[src/rtl/vga_scanout_pkg.sv]
// Shared widths and default 640x480@60 raster timing for the iTalos video path.
// The colouriser imports the same package so both sides agree on pixel and coordinate widths.
package vga_scanout_pkg;

  localparam int CH_W    = 3;
  localparam int RGB_W   = 3 * CH_W;
  localparam int COORD_W = 10;

  localparam int DEF_H_ACTIVE = 640;
  localparam int DEF_H_FP     = 16;
  localparam int DEF_H_SYNC   = 96;
  localparam int DEF_H_BP     = 48;
  localparam int DEF_V_ACTIVE = 480;
  localparam int DEF_V_FP     = 10;
  localparam int DEF_V_SYNC   = 2;
  localparam int DEF_V_BP     = 33;

  typedef logic [COORD_W-1:0] coord_t;
  typedef logic [RGB_W-1:0]   rgb_t;

  // Inclusive window test used for the sync pulse decode.
  function automatic logic in_window(coord_t c, coord_t lo, coord_t hi);
    return (c >= lo) && (c <= hi);
  endfunction

endpackage

[src/rtl/raster_counter.sv]
// Pixel-rate divider plus horizontal/vertical raster counters.
// Every counter advances only on pix_tick; h wraps at H_TOTAL-1 and carries into v.
module raster_counter
  import vga_scanout_pkg::*;
#(
  parameter int CLK_DIV = 2,
  parameter int H_TOTAL = 800,
  parameter int V_TOTAL = 525
) (
  input  logic   clk,
  input  logic   rst_n,
  output logic   pix_tick,
  output coord_t h_cnt,
  output coord_t v_cnt
);

  localparam int DIV_W = (CLK_DIV > 1) ? $clog2(CLK_DIV) : 1;
  localparam logic [DIV_W-1:0] DIV_LAST = DIV_W'(CLK_DIV - 1);
  localparam coord_t H_LAST = coord_t'(H_TOTAL - 1);
  localparam coord_t V_LAST = coord_t'(V_TOTAL - 1);

  logic [DIV_W-1:0] div_cnt;

  // NOTE: gating with rst_n keeps the strobe low while reset is held, even when
  // CLK_DIV=1 makes the divider compare permanently true.
  assign pix_tick = rst_n && (div_cnt == DIV_LAST);

  // NOTE: state registers use non-blocking assignments so every flop samples
  // the pre-edge value of its neighbours.
  always_ff @(posedge clk or negedge rst_n) begin
    if (!rst_n) begin
      div_cnt <= '0;
    end else if (div_cnt == DIV_LAST) begin
      div_cnt <= '0;
    end else begin
      div_cnt <= div_cnt + 1'b1;
    end
  end

  always_ff @(posedge clk or negedge rst_n) begin
    if (!rst_n) begin
      h_cnt <= '0;
      v_cnt <= '0;
    end else if (pix_tick) begin
      if (h_cnt == H_LAST) begin
        h_cnt <= '0;
        v_cnt <= (v_cnt == V_LAST) ? '0 : v_cnt + 1'b1;
      end else begin
        h_cnt <= h_cnt + 1'b1;
      end
    end
  end

endmodule

[src/rtl/vga_scanout.sv]
// Timing and output stage: raster counters, active-area decode, blanking and
// pixel-aligned registered RGB/hsync/vsync toward the board DAC.
module vga_scanout
  import vga_scanout_pkg::*;
#(
  parameter int   CLK_DIV  = 2,
  parameter int   H_ACTIVE = DEF_H_ACTIVE,
  parameter int   H_FP     = DEF_H_FP,
  parameter int   H_SYNC   = DEF_H_SYNC,
  parameter int   H_BP     = DEF_H_BP,
  parameter int   V_ACTIVE = DEF_V_ACTIVE,
  parameter int   V_FP     = DEF_V_FP,
  parameter int   V_SYNC   = DEF_V_SYNC,
  parameter int   V_BP     = DEF_V_BP,
  parameter logic SYNC_POL = 1'b0
) (
  input  logic               clk,
  input  logic               rst_n,
  input  logic [RGB_W-1:0]   RGB_in,
  output logic [COORD_W-1:0] pixel_x,
  output logic [COORD_W-1:0] pixel_y,
  output logic               video_on,
  output logic               pix_tick,
  output logic               frame_start,
  output logic               hsync,
  output logic               vsync,
  output logic [RGB_W-1:0]   RGB_out
);

  localparam int H_TOTAL = H_ACTIVE + H_FP + H_SYNC + H_BP;
  localparam int V_TOTAL = V_ACTIVE + V_FP + V_SYNC + V_BP;

  localparam coord_t H_VIS = coord_t'(H_ACTIVE);
  localparam coord_t V_VIS = coord_t'(V_ACTIVE);
  localparam coord_t HS_LO = coord_t'(H_ACTIVE + H_FP);
  localparam coord_t HS_HI = coord_t'(H_ACTIVE + H_FP + H_SYNC - 1);
  localparam coord_t VS_LO = coord_t'(V_ACTIVE + V_FP);
  localparam coord_t VS_HI = coord_t'(V_ACTIVE + V_FP + V_SYNC - 1);

  coord_t h_cnt;
  coord_t v_cnt;
  logic   hsync_active;
  logic   vsync_active;

  raster_counter #(
    .CLK_DIV (CLK_DIV),
    .H_TOTAL (H_TOTAL),
    .V_TOTAL (V_TOTAL)
  ) u_raster (
    .clk      (clk),
    .rst_n    (rst_n),
    .pix_tick (pix_tick),
    .h_cnt    (h_cnt),
    .v_cnt    (v_cnt)
  );

  assign pixel_x     = h_cnt;
  assign pixel_y     = v_cnt;
  assign video_on    = (h_cnt < H_VIS) && (v_cnt < V_VIS);
  assign frame_start = pix_tick && (h_cnt == '0) && (v_cnt == '0);

  assign hsync_active = in_window(h_cnt, HS_LO, HS_HI);
  assign vsync_active = in_window(v_cnt, VS_LO, VS_HI);

  // Colour and syncs are captured on the same tick so they share one pixel of latency.
  always_ff @(posedge clk or negedge rst_n) begin
    if (!rst_n) begin
      RGB_out <= '0;
      hsync   <= ~SYNC_POL;
      vsync   <= ~SYNC_POL;
    end else if (pix_tick) begin
      RGB_out <= video_on ? RGB_in : '0;
      hsync   <= hsync_active ? SYNC_POL : ~SYNC_POL;
      vsync   <= vsync_active ? SYNC_POL : ~SYNC_POL;
    end
  end

endmodule

[config.mk]
export PLATFORM = ihp-sg13g2
export DESIGN_NAME = vga_scanout
export DESIGN_NICKNAME = d
export VERILOG_FILES = /design/src/rtl/vga_scanout_pkg.sv /design/src/rtl/raster_counter.sv /design/src/rtl/vga_scanout.sv
export SDC_FILE = /design/constraint.sdc
export NUM_CORES = 1
export LEC_CHECK = 0
export ABC_CLOCK_PERIOD_IN_PS = 1100
export BUFFER_PORTS_ARGS = -buffer_cell sg13g2_buf_4
export CAP_MARGIN = 20
export CELL_PAD_IN_SITES_DETAIL_PLACEMENT = 2
export CELL_PAD_IN_SITES_GLOBAL_PLACEMENT = 2
export CORE_UTILIZATION = 35
export CTS_CLUSTER_SIZE = 7
export DETAILED_ROUTE_END_ITERATION = 8
export PLACE_DENSITY_LB_ADDON = 0.08
export SLEW_MARGIN = 20
export SYNTH_ARGS = -nofsm -noshare
export SYNTH_HDL_FRONTEND = slang
export SYNTH_SLANG_ARGS = --single-unit
[constraint.sdc]
create_clock -name clk -period 1.1 [get_ports clk]
set_input_delay 0.165 -clock clk [delete_from_list [all_inputs] [get_ports clk]]
set_output_delay 0.165 -clock clk [all_outputs]
set_load 0.05 [all_outputs]
# Word-level counts from Yosys, hierarchy flattened
# Index checks and enable logic that the tools add are counted.
[totals]
register_bits = 32
inputBits = 11
elab_cells = 32
[classes]
addsub = 3
order_cmp = 6
eq_ne = 2
muxes = 6
n_reduce_logical = 9
[op_table]
columns = ["operator", "n"]
rows = [
  ["adder 10 x 1 -> 10 bit (second input constant)", 2],
  ["== test 10 bit (second input constant)", 2],
  ["zero test 10 bit", 2],
  ["two-way mux 10 bit", 2],
  ["greater-or-equal comparator 10 bit (second input constant)", 1],
  ["greater-or-equal comparator 10 x 9 -> 1 bit (second input constant)", 1],
  ["<= comparator 10 bit (second input constant)", 1],
  ["<= comparator 10 x 9 -> 1 bit (second input constant)", 1],
  ["less-than comparator 10 bit (second input constant)", 1],
  ["less-than comparator 10 x 9 -> 1 bit (second input constant)", 1],
  ["two-way mux 9 bit", 1],
  ["logical AND 1 bit", 6],
  ["two-way mux 1 bit", 3],
  ["AND reduction 2 bit", 1],
  ["adder 1 bit (second input constant)", 1],
]

# Longest topological paths before layout
[logic_depth]
ltp_word = 3
ltp_mapped = 6
depth_no_buf = 5

# Modules after synthesis
# Synthesis repeated with hierarchy kept, for this count alone.
[hier_totals]
cells_unflattened = 177
hier_area_um2 = 3158.8
[by_module_without_submodules]
columns = ["module", "instances", "cells_per_inst", "area_per_inst_um2"]
rows = [
  ["raster_counter", 1, 111, 2068.4],
  ["vga_scanout", 1, 66, 1090.5],
]

# Worst setup path before layout
# No wires, ideal clock.
[synth_timing]
kind = "flip-flop to output port"
startpoint = "register u_raster.v_cnt[5]"
endpoint = "output frame_start"
arrival_time_ps = 1172
setup_slack_ps = -237
path_stages_with_launch = 4
n_path_buf = 0
path_cell_list = "dfrbpq_1 nor4_1 nand2_1 nor3_1"
[synth_between]
elab_chain_cells = 2
[synth_rtl]
columns = ["element", "line", "text"]
rows = [
  ["start: declaration", "raster_counter.sv:14", "output coord_t v_cnt"],
  ["start signal: assignment", "raster_counter.sv:47", "v_cnt <= (v_cnt == V_LAST) ? '0 : v_cnt + 1'b1;"],
  ["zero test 10 bit", "vga_scanout.sv:60", "assign frame_start = pix_tick && (h_cnt == '0) && (v_cnt == '0);"],
  ["logical AND 1 bit", "vga_scanout.sv:60", ""],
  ["end: declaration", "vga_scanout.sv:24", "output logic frame_start,"],
]
# Every way passes these cells.

# Worst setup path after layout
[layout_timing]
startpoint = "register u_raster.v_cnt[6]"
endpoint = "output frame_start"
# Same word-level chain as after synthesis.

==> results_dict.tcl <==
set metrics [dict create \
    outcome "complete, but fails checks" \
    violations "negative setup slack" \
    clk_pin_slew_ns 0.04 \
    fin_crit_sh_pct 102 \
    drv_fanout 0 \
    dr.pass1.iters 4 \
    place_inst 219 \
    crit_slowest_cell "dfrbpq_2" \
    synth_ff_type "dfrbpq_1" \
    hold_class "primary input to flop" \
    grt_pass1_vias 1660 \
    ys_seq_area_share_pct 55.3 \
    drv_slew 0 \
    grt_overflow 0 \
    drcViolationCount 0 \
    whs_path_depth 3 \
    vias 1518 \
    mostFrequentLayoutCells "buf_4, buf_1, dfrbpq_1, inv_1" \
    critPathCapture "frame_start" \
    cap_violations 0 \
    layout_commonest_cell "buf_4" \
    floorplan.core_area_um2 7800 \
    rr_startpoint "u_raster.h_cnt[1]" \
    yosysWarnings 1 \
    grt_start_max_net_pins 9 \
    endpoint_kind "primary output" \
    wl_per_cell_um 29.0 \
    regArea_um2 1590 \
    clock.fmax_mhz 894 \
    die_w_um 125 \
    drtAntennaViolNets 0 \
    netlist_instances 158 \
    via_per_inst 5.95 \
    crit_family "simple AND/OR/NAND/NOR gates" \
    routedLengthmetal2_um 4300 \
    area_growth_syn_to_layout_pct 44.7 \
    multi_input_area_um2 1190 \
    clock_path_buffers 2 \
    r2r_cells 5 \
    wl_metal4_um 68 \
    fin_ws_ns -0.0182 \
    root_buffer "buf_4" \
    synth_area_um2 2840 \
    fin_util_pct 52.6 \
    fin_skew_ns 0.00297 \
    numPortBuffers 44 \
    die-area_um2 15600 \
    report.final.setup_viol 1 \
    first_iter_violations 96 \
    pre_cts_ws_ns -0.0146 \
    period_needed_ns 1.12 \
    fp-row-count 23 \
    dr_wl_metal3_um 3030 \
    power_density_nw_per_um2 827 \
    ir_worst_vdd_v 0.00521 \
    routabilityCongestion 0.491 \
    die_h_um 125 \
    arrival_ns 0.95 \
    cts_tree "done" \
    syn-num-nets 169 \
    nWellTaps 0 \
    grt_antenna_before_repair 0 \
    cts_buffers 9 \
    setup-tns-final_ns -0.0182 \
    avgSynthCellArea_um2 18.0 \
    layout-drive-gt1-share_pct 36.9 \
    required_ns 0.94 \
    maxSlewHeadroom_pct 90.3 \
    cts.sinks 32 \
    nets 262 \
    drt_wl_total_um 7390 \
    htreeDepth 3 \
    cpPeakStageDelay_ns 0.19 \
    start_kind "flop" \
    setup.worst_path.start "u_raster.v_cnt[6]" \
    fill_cells 486 \
    critPathBufInv 1 \
    antenna_cells 0 \
    ys_ff_latch 32 \
    path_cells "nor4_2 > nand2_1 > nor3_2 > buf_8" \
    regToRegSetupSlack_ns 0.03 \
    fin_cells 255 \
    worstPathMaxFanout 2 \
    crit_cells 4 \
    grt_pass1_wl_um 11600 \
    total_leakage_power_uw 0.256 \
    rsz0062_at_grt "true" \
    boundaryPins 45 \
    tightest_slew_ns 0.244 \
    initial_core_util_pct 36.4 \
    final_hold_viol_count 0 \
    r2r_end "u_raster.v_cnt[9]" \
    dp_hpwl_um 5620 \
    path_class "flop to primary output" \
    grt_use_total_pct 6.84 \
    clkLatencyLatePin_ns 0.23 \
    synth_cell_type_count 24 \
]
[through the flow]
stage                     total power (uW)  area (um2)  hold WS (ns)
after floorplan                       2290        2860         0.246
after global placement                2590        3620         0.259
after detailed placement              2630        3620         0.263
after CTS                             3340        3930         0.107
after global routing                  3540        4110         0.111
final                                 3400        4110         0.122
[flip-flops by register name, indices dropped and copies added (netlist names)]
| name | flops |
|---|---|
| vsync | 1 |
| u_raster.v_cnt | 10 |
| u_raster.div_cnt | 1 |
| u_raster.h_cnt | 10 |
| RGB_out | 9 |
| hsync | 1 |
[area by class of cell]
cell class	count	share of cell area, %
repair buffers	88	25.7
multi-input cells	103	28.9
clock buffers	15	4.24
inverters	17	2.30
flip-flops and latches	32	38.8
[repair_timing]
action,4_1_cts,5_1_grt
endpoints found under the setup margin,5,19
cloned,0,0
pin swaps,7,24
gates resized for setup,12,19
hold buffers,0,0
setup buffers,9,13
[worst reg2reg max path, delay by kind of cell (launching register included)]
| family | cells | stage delay [ns] |
|---|---|---|
| flops | 1 | 0.22 |
| simple gates | 3 | 0.54 |
| compound gates | 1 | 0.11 |
| buf+inv | 1 | 0.10 |
[Yosys cell counts (5+ instances only)]
cell type	instances	area [um2]
dfrbpq_1	32	1570
xnor2_1	15	218
and2_1	6	54.4
inv_1	16	87.1
and4_1	6	87.1
o21ai_1	5	45.4
a21oi_1	7	63.5
nand2_1	11	79.8
a22oi_1	10	108
nand4_1	8	87.1
nand3_1	8	72.6
[how the worst min path moves through the flow]
stage,from,end,slack (ns)
5_1_grt,RGB_in[6],RGB_out[6],0.11
3_3_place_gp,u_raster.div_cnt,u_raster.div_cnt,0.26
2_1_floorplan,u_raster.div_cnt,u_raster.div_cnt,0.25
3_5_place_dp,u_raster.div_cnt,u_raster.div_cnt,0.26
4_1_cts,RGB_in[4],RGB_out[4],0.11
6_report,RGB_in[4],RGB_out[4],0.12
[routing by layer]
| layer | vias to the layer above | share of wire [%] | track usage (%) |
|---|---|---|---|
| Metal1 | 776 | - | - |
| Metal2 | 721 | 58 | 18.8 |
| Metal3 | 21 | 41 | 9.70 |
| Metal4 | 0 | 0.92 | 0 |
| Metal5 | - | 0 | 0 |
[kinds of logic after synthesis]
family	after synthesis	synth area share, %
AO/OA/AOI/OAI	25	9.13
buffers and inverters	23	5.05
flip-flops	32	55.3
XOR/XNOR	15	7.67
AND/OR/NAND/NOR	63	22.9
[report_power, final]
group          internal (uW)  switching (uW)
sequential              1770             101
clock                    360             296
combinational            359             514
No activity file was read; power rests on OpenSTA's default activity.
